## src/rtl/t05_pkg.sv

```systemverilog
// ---------------------------------------------------------------------------
// t05_pkg
// Shared definitions for the t05 Wishbone fabric.
//   - WB_DATA_W / WB_SEL_W : Wishbone data and byte-select widths
//   - SRAM_BASE_ADDR       : default byte address of the SRAM window; the SRAM
//                            interface uses the same constant for its map
//   - resp_state_e         : responder FSM states
// ---------------------------------------------------------------------------
package t05_pkg;

  localparam int WB_DATA_W = 32;
  localparam int WB_SEL_W  = 4;

  localparam logic [31:0] SRAM_BASE_ADDR = 32'h3300_0000;

  typedef enum logic [1:0] {
    ST_IDLE = 2'd0,
    ST_WAIT = 2'd1,
    ST_ACK  = 2'd2
  } resp_state_e;

endpackage

```

## src/rtl/t05_wb_sram_responder_if.sv

```systemverilog
// ---------------------------------------------------------------------------
// t05_wb_sram_responder_if
// Wishbone classic bus bundle between the t05 manager and the SRAM responder.
//   master modport : drives cyc/stb/we/sel/adr/dat_i, receives ack/dat_o
//   slave  modport : receives cyc/stb/we/sel/adr/dat_i, drives ack/dat_o
// ---------------------------------------------------------------------------
interface t05_wb_sram_responder_if;
  import t05_pkg::*;

  logic                 wbs_cyc_i;
  logic                 wbs_stb_i;
  logic                 wbs_we_i;
  logic [WB_SEL_W-1:0]  wbs_sel_i;
  logic [31:0]          wbs_adr_i;
  logic [WB_DATA_W-1:0] wbs_dat_i;
  logic                 wbs_ack_o;
  logic [WB_DATA_W-1:0] wbs_dat_o;

  modport master (
    output wbs_cyc_i, wbs_stb_i, wbs_we_i, wbs_sel_i, wbs_adr_i, wbs_dat_i,
    input  wbs_ack_o, wbs_dat_o
  );

  modport slave (
    input  wbs_cyc_i, wbs_stb_i, wbs_we_i, wbs_sel_i, wbs_adr_i, wbs_dat_i,
    output wbs_ack_o, wbs_dat_o
  );

endinterface

```

## src/rtl/t05_wb_byte_mem.sv

```systemverilog
// ---------------------------------------------------------------------------
// t05_wb_byte_mem
// DEPTH x 32-bit register memory built as four independent byte lanes.
//   clk, nRST : clock / asynchronous active-low clear of every word
//   we_i      : write strobe; lane n is written when sel_i[n] is also set
//   sel_i     : byte lane enables
//   waddr_i   : word index for the write
//   wdata_i   : write data
//   raddr_i   : word index for the combinational read
//   rdata_o   : full 32-bit word at raddr_i
// ---------------------------------------------------------------------------
module t05_wb_byte_mem
  import t05_pkg::*;
#(
  parameter int DEPTH = 64,
  parameter int AW    = $clog2(DEPTH)
) (
  input  logic                 clk,
  input  logic                 nRST,
  input  logic                 we_i,
  input  logic [WB_SEL_W-1:0]  sel_i,
  input  logic [AW-1:0]        waddr_i,
  input  logic [WB_DATA_W-1:0] wdata_i,
  input  logic [AW-1:0]        raddr_i,
  output logic [WB_DATA_W-1:0] rdata_o
);

  // One array per byte lane so each lane has a single, independent driver.
  for (genvar gi = 0; gi < WB_SEL_W; gi++) begin : g_lane
    logic [7:0] lane_q [DEPTH];

    always_ff @(posedge clk or negedge nRST) begin
      if (!nRST) begin
        for (int i = 0; i < DEPTH; i++) begin
          lane_q[i] <= 8'h00;
        end
      end else if (we_i && sel_i[gi]) begin
        lane_q[waddr_i] <= wdata_i[8*gi +: 8];
      end
    end

    assign rdata_o[8*gi +: 8] = lane_q[raddr_i];
  end

endmodule

```

## src/rtl/t05_wb_sram_responder.sv

```systemverilog
// ---------------------------------------------------------------------------
// t05_wb_sram_responder
// Wishbone classic subordinate backed by a small word-addressed memory;
// stands in for the Caravel-side SRAM in simulation and on FPGA.
//   clk   : system clock, rising edge
//   nRST  : asynchronous active-low reset
//   wbs   : Wishbone slave bundle (cyc/stb/we/sel/adr/dat_i in, ack/dat_o out)
//   oob_o : sticky flag, set once any access falls outside the window
// Latency from request capture to ack is 1 + WAIT_CYCLES cycles.
// ---------------------------------------------------------------------------
module t05_wb_sram_responder
  import t05_pkg::*;
#(
  parameter logic [31:0] BASE_ADDR   = SRAM_BASE_ADDR,
  parameter int          DEPTH       = 64,
  parameter int          WAIT_CYCLES = 0
) (
  input  logic                      clk,
  input  logic                      nRST,
  t05_wb_sram_responder_if.slave    wbs,
  output logic                      oob_o
);

  localparam int          AW        = $clog2(DEPTH);
  localparam logic [31:0] WIN_BYTES = 32'(4 * DEPTH);
  localparam logic [3:0]  WAIT_LOAD = (WAIT_CYCLES > 0) ? 4'(WAIT_CYCLES - 1) : 4'd0;

  resp_state_e          state_q, state_d;
  logic [31:0]          adr_q,   adr_d;
  logic                 we_q,    we_d;
  logic [WB_SEL_W-1:0]  sel_q,   sel_d;
  logic [WB_DATA_W-1:0] dat_q,   dat_d;
  logic [3:0]           cnt_q,   cnt_d;
  logic                 ack_q,   ack_d;
  logic [WB_DATA_W-1:0] rdat_q,  rdat_d;
  logic                 oob_q,   oob_d;

  logic                 req_valid;
  logic [31:0]          cur_adr;
  logic                 cur_we;
  logic [WB_SEL_W-1:0]  cur_sel;
  logic [WB_DATA_W-1:0] cur_dat;
  logic [31:0]          offset;
  logic                 in_range;
  logic [AW-1:0]        index;
  logic                 enter_ack;
  logic                 mem_we;
  logic [WB_DATA_W-1:0] mem_rdata;

  assign req_valid = wbs.wbs_cyc_i & wbs.wbs_stb_i;

  // With no wait states the ACK-entry edge is the capture edge itself, so the
  // live bus has to feed decode/commit then; afterwards the latched copy does.
  always_comb begin
    if (state_q == ST_IDLE) begin
      cur_adr = wbs.wbs_adr_i;
      cur_we  = wbs.wbs_we_i;
      cur_sel = wbs.wbs_sel_i;
      cur_dat = wbs.wbs_dat_i;
    end else begin
      cur_adr = adr_q;
      cur_we  = we_q;
      cur_sel = sel_q;
      cur_dat = dat_q;
    end
  end

  // Address decode. The subtraction may wrap for addresses below the base,
  // hence the separate lower-bound test. adr[1:0] is dropped by the slice.
  assign offset   = cur_adr - BASE_ADDR;
  assign in_range = (cur_adr >= BASE_ADDR) && (offset < WIN_BYTES);
  assign index    = offset[AW+1:2];

  always_comb begin
    state_d   = state_q;
    adr_d     = adr_q;
    we_d      = we_q;
    sel_d     = sel_q;
    dat_d     = dat_q;
    cnt_d     = cnt_q;
    ack_d     = 1'b0;
    rdat_d    = '0;
    oob_d     = oob_q;
    enter_ack = 1'b0;

    case (state_q)
      ST_IDLE: begin
        if (req_valid) begin
          adr_d = wbs.wbs_adr_i;
          we_d  = wbs.wbs_we_i;
          sel_d = wbs.wbs_sel_i;
          dat_d = wbs.wbs_dat_i;
          if (WAIT_CYCLES > 0) begin
            state_d = ST_WAIT;
            cnt_d   = WAIT_LOAD;
          end else begin
            enter_ack = 1'b1;
          end
        end
      end
      ST_WAIT: begin
        // Manager withdrew the request: abandon silently, no commit.
        if (!req_valid) begin
          state_d = ST_IDLE;
        end else if (cnt_q == 4'd0) begin
          enter_ack = 1'b1;
        end else begin
          cnt_d = cnt_q - 4'd1;
        end
      end
      ST_ACK: begin
        state_d = ST_IDLE;
      end
      default: begin
        state_d = ST_IDLE;
      end
    endcase

    if (enter_ack) begin
      state_d = ST_ACK;
      ack_d   = 1'b1;
      rdat_d  = (in_range && !cur_we) ? mem_rdata : '0;
      oob_d   = oob_q | ~in_range;
    end
  end

  assign mem_we = enter_ack & cur_we & in_range;

  always_ff @(posedge clk or negedge nRST) begin
    if (!nRST) begin
      state_q <= ST_IDLE;
      adr_q   <= '0;
      we_q    <= 1'b0;
      sel_q   <= '0;
      dat_q   <= '0;
      cnt_q   <= 4'd0;
      ack_q   <= 1'b0;
      rdat_q  <= '0;
      oob_q   <= 1'b0;
    end else begin
      state_q <= state_d;
      adr_q   <= adr_d;
      we_q    <= we_d;
      sel_q   <= sel_d;
      dat_q   <= dat_d;
      cnt_q   <= cnt_d;
      ack_q   <= ack_d;
      rdat_q  <= rdat_d;
      oob_q   <= oob_d;
    end
  end

  t05_wb_byte_mem #(
    .DEPTH (DEPTH)
  ) u_mem (
    .clk     (clk),
    .nRST    (nRST),
    .we_i    (mem_we),
    .sel_i   (cur_sel),
    .waddr_i (index),
    .wdata_i (cur_dat),
    .raddr_i (index),
    .rdata_o (mem_rdata)
  );

  assign wbs.wbs_ack_o = ack_q;
  assign wbs.wbs_dat_o = rdat_q;
  assign oob_o         = oob_q;

endmodule

```

## src/flat_wrapper.sv

```systemverilog
// flat-port wrapper written by rule: the top's interface ports become plain ports
module t05_wb_sram_responder_flat import t05_pkg::*;
#(
  parameter logic [31:0] BASE_ADDR   = SRAM_BASE_ADDR,
  parameter int          DEPTH       = 64,
  parameter int          WAIT_CYCLES = 0
)
  (clk, nRST, oob_o, wbs_wbs_cyc_i, wbs_wbs_stb_i, wbs_wbs_we_i, wbs_wbs_sel_i, wbs_wbs_adr_i, wbs_wbs_dat_i, wbs_wbs_ack_o, wbs_wbs_dat_o);
  t05_wb_sram_responder_if wbs_i ();
  input  logic clk;
  input  logic nRST;
  output logic oob_o;
  input wire logic [$bits(wbs_i.wbs_cyc_i)-1:0] wbs_wbs_cyc_i;
  input wire logic [$bits(wbs_i.wbs_stb_i)-1:0] wbs_wbs_stb_i;
  input wire logic [$bits(wbs_i.wbs_we_i)-1:0] wbs_wbs_we_i;
  input wire logic [$bits(wbs_i.wbs_sel_i)-1:0] wbs_wbs_sel_i;
  input wire logic [$bits(wbs_i.wbs_adr_i)-1:0] wbs_wbs_adr_i;
  input wire logic [$bits(wbs_i.wbs_dat_i)-1:0] wbs_wbs_dat_i;
  output wire logic [$bits(wbs_i.wbs_ack_o)-1:0] wbs_wbs_ack_o;
  output wire logic [$bits(wbs_i.wbs_dat_o)-1:0] wbs_wbs_dat_o;
  assign wbs_i.wbs_cyc_i = wbs_wbs_cyc_i;
  assign wbs_i.wbs_stb_i = wbs_wbs_stb_i;
  assign wbs_i.wbs_we_i = wbs_wbs_we_i;
  assign wbs_i.wbs_sel_i = wbs_wbs_sel_i;
  assign wbs_i.wbs_adr_i = wbs_wbs_adr_i;
  assign wbs_i.wbs_dat_i = wbs_wbs_dat_i;
  assign wbs_wbs_ack_o = wbs_i.wbs_ack_o;
  assign wbs_wbs_dat_o = wbs_i.wbs_dat_o;
  t05_wb_sram_responder #(.BASE_ADDR(BASE_ADDR), .DEPTH(DEPTH), .WAIT_CYCLES(WAIT_CYCLES)) u_core (.clk(clk), .nRST(nRST), .wbs(wbs_i), .oob_o(oob_o));
endmodule
```

## config.mk

```make
export PLATFORM = ihp-sg13g2
export DESIGN_NAME = t05_wb_sram_responder_flat
export DESIGN_NICKNAME = d
export VERILOG_FILES = /design/src/rtl/t05_pkg.sv /design/src/rtl/t05_wb_sram_responder_if.sv /design/src/rtl/t05_wb_byte_mem.sv /design/src/rtl/t05_wb_sram_responder.sv /design/src/flat_wrapper.sv
export SDC_FILE = /design/constraint.sdc
export NUM_CORES = 2
export LEC_CHECK = 0
export ABC_CLOCK_PERIOD_IN_PS = 4700
export BUFFER_PORTS_ARGS = -buffer_cell sg13g2_buf_2
export CAP_MARGIN = 20
export CELL_PAD_IN_SITES_DETAIL_PLACEMENT = 2
export CELL_PAD_IN_SITES_GLOBAL_PLACEMENT = 2
export CORE_ASPECT_RATIO = 1.4
export CORE_MARGIN = 30
export CORE_UTILIZATION = 39
export CTS_CLUSTER_DIAMETER = 40
export DETAILED_ROUTE_END_ITERATION = 10
export GPL_ROUTABILITY_DRIVEN = 0
export PLACE_DENSITY_LB_ADDON = 0.08
export SETUP_SLACK_MARGIN = 0.02
export SYNTH_ARGS = -nofsm -noshare
export SYNTH_HDL_FRONTEND = slang
export SYNTH_SLANG_ARGS = --single-unit
```

## constraint.sdc

```tcl
create_clock -name clk -period 4.7 [get_ports clk]
set_input_delay 0.94 -clock clk [delete_from_list [all_inputs] [get_ports clk]]
set_output_delay 0.94 -clock clk [all_outputs]
set_load 0.02 [all_outputs]
```

* Word level (Yosys, flattened, before mapping)
Index checks and enable logic that the tools add are counted.
** Word-level totals
- Flip-flop bits (word level) :: 2157
- Logic and storage cells :: 326
- Input port bits :: 73
** Cells by class
- Reductions and logical operators :: 13
- Mux-type cells :: 32
- Add/subtract/negate cells :: 2
- Bitwise logic cells :: 7
- Eq/ne operators :: 3
- Order comparisons :: 4
** Operators with widths (count)
- $bwmux 512 :: 4
- $bmux 8 s6 :: 4
- $mux 32 :: 4
- $mux 8 :: 9
- $demux 8 s6 :: 1
- $ge 32x30->1 const B :: 1
- $lt 32x9->1 const B :: 1
- $sub 32x30->32 const B :: 1
- $ge 7x7->1 const B :: 1
- $logic_and 1x1->1 :: 7
- $lt 7x1->1 const B :: 1
- $not 6->7 :: 1
- $mux 1 :: 5
- $logic_not 4->1 :: 1
- $mux 2 :: 2
- $mux 4 :: 1
- $pmux 2 s2 :: 1
- $reduce_and 2->1 :: 2
- $sub 4x1->4 const B :: 1
- $and 1x1->1 :: 3
- $ne 3x3->1 const B :: 1
- $reduce_and 3->1 :: 1
- $eq 2x1->1 const B :: 1
- $logic_not 2->1 :: 1
- 5 further kinds :: 6

* Logic depth before layout (Yosys ltp)
- Depth after elaboration :: 9
- Mapped depth :: 13
- Depth with buffers taken out :: 8

* By module
Synthesis repeated with hierarchy kept, for this count alone.
** Unflattened totals
- Cells, all modules :: 6501
- Area total of the unflattened synthesis :: 187657.5 um^2
** By module, submodules not included
- t05_wb_byte_mem :: area an instance 179552.5 um^2, times used 1, sequential area each 100329.1 um^2, cells each 6173
- t05_wb_sram_responder :: area an instance 8104.9 um^2, times used 1, sequential area each 4947.9 um^2, cells each 328

* Worst setup path before layout
OpenSTA, ideal clock, no wires.
- Kind :: input-to-reg
- From :: input port wbs_wbs_adr_i[19]
- To :: register u_core.u_mem.g_lane[0].lane_q[100] (netlist bit)
- Buffers on the path :: 4
- Path slack :: 2399 ps
- Setup time :: 118 ps
- Cell stages on the path :: 11
- Arrival :: 2183 ps
- Data required time :: 4582 ps
- Cell sequence :: nor4_2 -> nand4_1 -> nor4_2 -> o21ai_1 -> buf_4 -> nor2_2 -> buf_16 -> buf_16 -> nand3_1 -> buf_4 -> mux2_1
** On the way
- Word-level cells in the longest chain between the ends :: 6
** RTL lines
- start, declared :: RTL line flat_wrapper.sv:17 : input wire logic [$bits(wbs_i.wbs_adr_i)-1:0] wbs_wbs_adr_i;
- $mux 32 (*) :: RTL line t05_wb_sram_responder.sv:55 : if (state_q == ST_IDLE) begin
- $sub 32x30->32 :: RTL line t05_wb_sram_responder.sv:70 : assign offset = cur_adr - BASE_ADDR;
- $lt 32x9->1 :: RTL line t05_wb_sram_responder.sv:71 : assign in_range = (cur_adr >= BASE_ADDR) && (offset < WIN_BYTES);
- $logic_and 1x1->1 (*) :: RTL line t05_wb_sram_responder.sv:71
- $and 1x1->1 (*) :: RTL line t05_wb_sram_responder.sv:127 : assign mem_we = enter_ack & cur_we & in_range;
- $logic_and 1x1->1 (*) :: RTL line t05_wb_byte_mem.sv:37 : end else if (we_i && sel_i[gi]) begin
- end signal, assigned by index :: RTL line t05_wb_byte_mem.sv:38 : lane_q[waddr_i] <= wdata_i[8*gi +: 8];
- end, declared :: RTL line t05_wb_byte_mem.sv:30 : logic [7:0] lane_q [DEPTH];
Every way passes the cells marked *; elsewhere a longest branch is shown, timed or not.
A chain may end at the register's enable or synchronous reset.

* Final worst setup path
- From :: register u_core.state_q[1]
- To :: register u_core.u_mem.g_lane[3].lane_q[35] (netlist bit)
** On the way
- Word-level cells in the longest chain between the ends :: 9
** RTL lines
- start, declared :: RTL line t05_wb_sram_responder.sv:28 : resp_state_e state_q, state_d;
- start signal, assigned :: RTL line t05_wb_sram_responder.sv:141 : state_q <= state_d;
- $logic_not 2->1 :: RTL line t05_wb_sram_responder.sv:55, t05_wb_sram_responder.sv:86
- $mux 32 :: RTL line t05_wb_sram_responder.sv:55
- $sub 32x30->32 :: RTL line t05_wb_sram_responder.sv:70
- $not 6->7 (not written as such) :: RTL line t05_wb_byte_mem.sv:38
- $ge 7x7->1 (not written as such) / $lt 7x1->1 (equally long branches) :: RTL line t05_wb_byte_mem.sv:38
- $logic_and 1x1->1 (not written as such) :: RTL line t05_wb_byte_mem.sv:38
- $mux 8 (not written as such) :: RTL line t05_wb_byte_mem.sv:38
- $demux 8 s6 :: RTL line t05_wb_byte_mem.sv:38
- $bwmux 512 :: RTL line t05_wb_byte_mem.sv:38
- end signal, assigned by index :: RTL line t05_wb_byte_mem.sv:38
- end, declared :: RTL line t05_wb_byte_mem.sv:30
Parallel ways exist; a longest one is shown, timed or not.

==> results.ini <==
[status]
status = finished, final reports clean

[worst_setup_path]
rr_endpoint = u_core.u_mem.g_lane[3].lane_q[35]
critical_path_arrival_ns = 3.99
crit_top_cell = buf_1
critPathSlowestCell = o21ai_1
crit_buf_inv = 4
r2r_start = u_core.state_q[1]
r2r_slack_ns = 1.05
critPathKind = reg -> reg
cp_cell_sequence = buf_1 -> buf_1 -> nand3_1 -> o21ai_1 -> buf_1 -> buf_1 -> nand3_1 -> mux2_1
crit_required_ns = 5.04
path_delay_family = buffers and inverters
endpoint_kind = flop
critPathLaunchType = flop
crit_fanout = 8
reg2reg_depth = 8
slowest_delay_ns = 0.80

[cts]
cts_hold_buffers = 0
cts_buffers = 510
cts_tree = done
root_buffer = buf_16
htreeDepth = 6
clk_latency_ns = 0.47
cts_buffer_depth = 4
cts.sinks = 2149
cts_resized = 0
cts_setup_buffers = 0
clk_pin_slew_ns = 0.02

[detailed_routing]
via_per_inst = 7.09
wl_metal3_um = 217000
dr.pass1.iters = 5
num_vias = 67800
drt_iter0_markers = 2989
remaining_drc_errors = 0
route.metal4.wl_um = 5090
post_drt_wl_per_cell_um = 50.7
wl_um = 485000
postRouteAntennaNets = 0
metal2_length_um = 263000

[grt]
antenna_found_initial = 4
gr-usage-all-layers = 0.108
grt_pass1_vias = 76400
grt-ovfl-total = 0
grt_pass1_wl_um = 688000
grt_max_degree = 9

[timing]
whs_ns = 0.298
relSlewSlack = 0.476
rsz0062_at_grt = no
fin_setup_tns_ns = 0
drv_slew = 0
fin_crit_sh = 0.776
fin_crit_ns = 3.65
fmax_mhz = 274
drv_fanout = 0
worstMarginPinSlew_ns = 1.31
finalSetupViolations = 0
hold_violations = 0
skew_ns = 0.0138

[power]
internal_power_uw = 43500
p_sw_frac = 0.172
leakage_uw = 17.7
ir_worst_vdd_uv = 5390
clkPwrFrac = 0.489
p_per_area_nw_per_um2 = 247
switchingPower_uw = 9060
seq_power_share = 0.474
combPwrFrac = 0.037

[finish]
multi_input_comb_area_sq_um = 68900
final_nets = 9284
final_cell_mix = mux2_1, dfrbpq_1, buf_1
layout-drive-gt1-share = 0.108
final_common_cell = mux2_1
syn2layout_area_growth_pct = 15.4
regArea_sq_um = 105000
nFillCells = 27700

[job]
drv_cap = 0

[floorplanning]
core_sq_um = 472000
taps = 0
die_area_sq_um = 561000
chipHeight_um = 874
die_width_um = 642
io_pins = 107
initial_core_util = 0.391
row_count = 215

[synthesis]
syn_nets = 8294
syn_area_sq_um = 185000
postSynthAreaPerCell_sq_um = 22.5
ys_seq_area_frac = 0.570
ys_ff_latch = 2149
ys_types = 29
yosys_warnings = 1
netlist_instances = 8221

[worst_hold_path]
min_to = u_core.oob_o
whs_path_depth = 1
hp-start = u_core.oob_o
hp-class = reg -> reg

[placed_design]
hpwl_um = 354000
port_buffers = 104

-- metal layers --
layer / up-vias / GRT usage / part of all wire
Metal5: - / 0 / 0.000023
Metal4: 4 / 0.00151 / 0.011
Metal3: 517 / 0.175 / 0.45
Metal2: 34300 / 0.265 / 0.54
Metal1: 33000 / - / -
-- worst register-to-register path, stage by stage (launching register included) --
cell      delay [ns]
dfrbpq_1        0.24
buf_1           0.19
buf_1           0.22
nand3_1         0.14
o21ai_1         0.80
buf_1           0.48
buf_1           0.35
nand3_1         0.80
mux2_1          0.28
-- flip-flops by register name, summed over array words and instances, names as in the netlist --
signal                      cells
u_core.u_mem.g_lane.lane_q   2048
u_core.wbs.wbs_ack_o            1
u_core.wbs.wbs_dat_o           32
u_core.state_q                  1
u_core.oob_o                    1
u_core.adr_q                   30
u_core.dat_q                   32
u_core.sel_q                    4
-- Yosys cell counts (all sizes together) --
master  count  area [sq um]
a221oi    106          1540
and3       52           660
buf       916         10600
nor4      206          2280
nand3b      4          50.8
nand3     261          2370
nand2     209          1520
nor2b     588          5330
and2      203          1840
and4       31           450
dfrbpq   2149        105000
nand2b    635          5760
inv         6          34.5
o21ai     105           953
or2         1          9.07
mux2     2272         41200
a21o       27           343
a22oi      70           759
or3         3          38.1
nand4     180          1960
a21oi     180          1630
nor2       17           138
-- stage by stage --
stage          instance area, sq um  cells   util  setup WS (ns)  total power [uW]
3_3_place_gp                 185000   8699  0.392          0.732             27000
4_1_cts                      213000   9556  0.451          0.944             52600
2_1_floorplan                185000   8221      -           2.40             26000
5_1_grt                      213000   9556  0.451          0.719             53600
6_report                     213000   9557  0.451           1.05             52600
3_5_place_dp                 185000   8699  0.392          0.582             27100
-- power by group through the flow --
stage | Combinational [uW] | Clock (uW) | Sequential, uW
6_report | 1930 | 25700 | 24900
5_1_grt | 2120 | 26600 | 24900
4_1_cts | 1970 | 25800 | 24900
3_5_place_dp | 1960 | 0 | 25100
3_3_place_gp | 1940 | 0 | 25100
2_1_floorplan | 854 | 0 | 25100
-- kinds of logic (layout without fill, tap and decap cells) --
logic type	after synthesis	in the layout	synth area share
multiplexers	2272	2272	0.223
AO/OA/AOI/OAI	488	488	0.0283
flip-flops	2149	2149	0.570
buffers and inverters	922	2257	0.0574
AND/OR/NAND/NOR	2390	2390	0.121
other	0	1	0
-- area by class of cell --
cell class	count	area share
Sequential cell	2149	0.494
Multi-Input combinational cell	5150	0.323
Clock buffer	621	0.124
Timing Repair Buffer	1394	0.0514
Clock inverter	236	0.00798
Inverter	6	0.000162
Antenna cell	1	0.0000255
-- worst max path at each step --
stage                            from                                  to  slack (ns)  cells past startpoint
floorplan           wbs_wbs_adr_i[19]  u_core.u_mem.g_lane[0].lane_q[100]        2.40                     11
CTS                 u_core.state_q[1]            u_core.wbs.wbs_dat_o[15]        0.94                     12
finish              u_core.state_q[1]   u_core.u_mem.g_lane[3].lane_q[35]        1.05                      8
detailed placement   wbs_wbs_adr_i[2]            u_core.wbs.wbs_dat_o[15]        0.58                     12
global placement     wbs_wbs_adr_i[2]            u_core.wbs.wbs_dat_o[15]        0.73                     12
global route        u_core.state_q[1]            u_core.wbs.wbs_dat_o[15]        0.72                     12
Power figures use the tool's default switching activity.
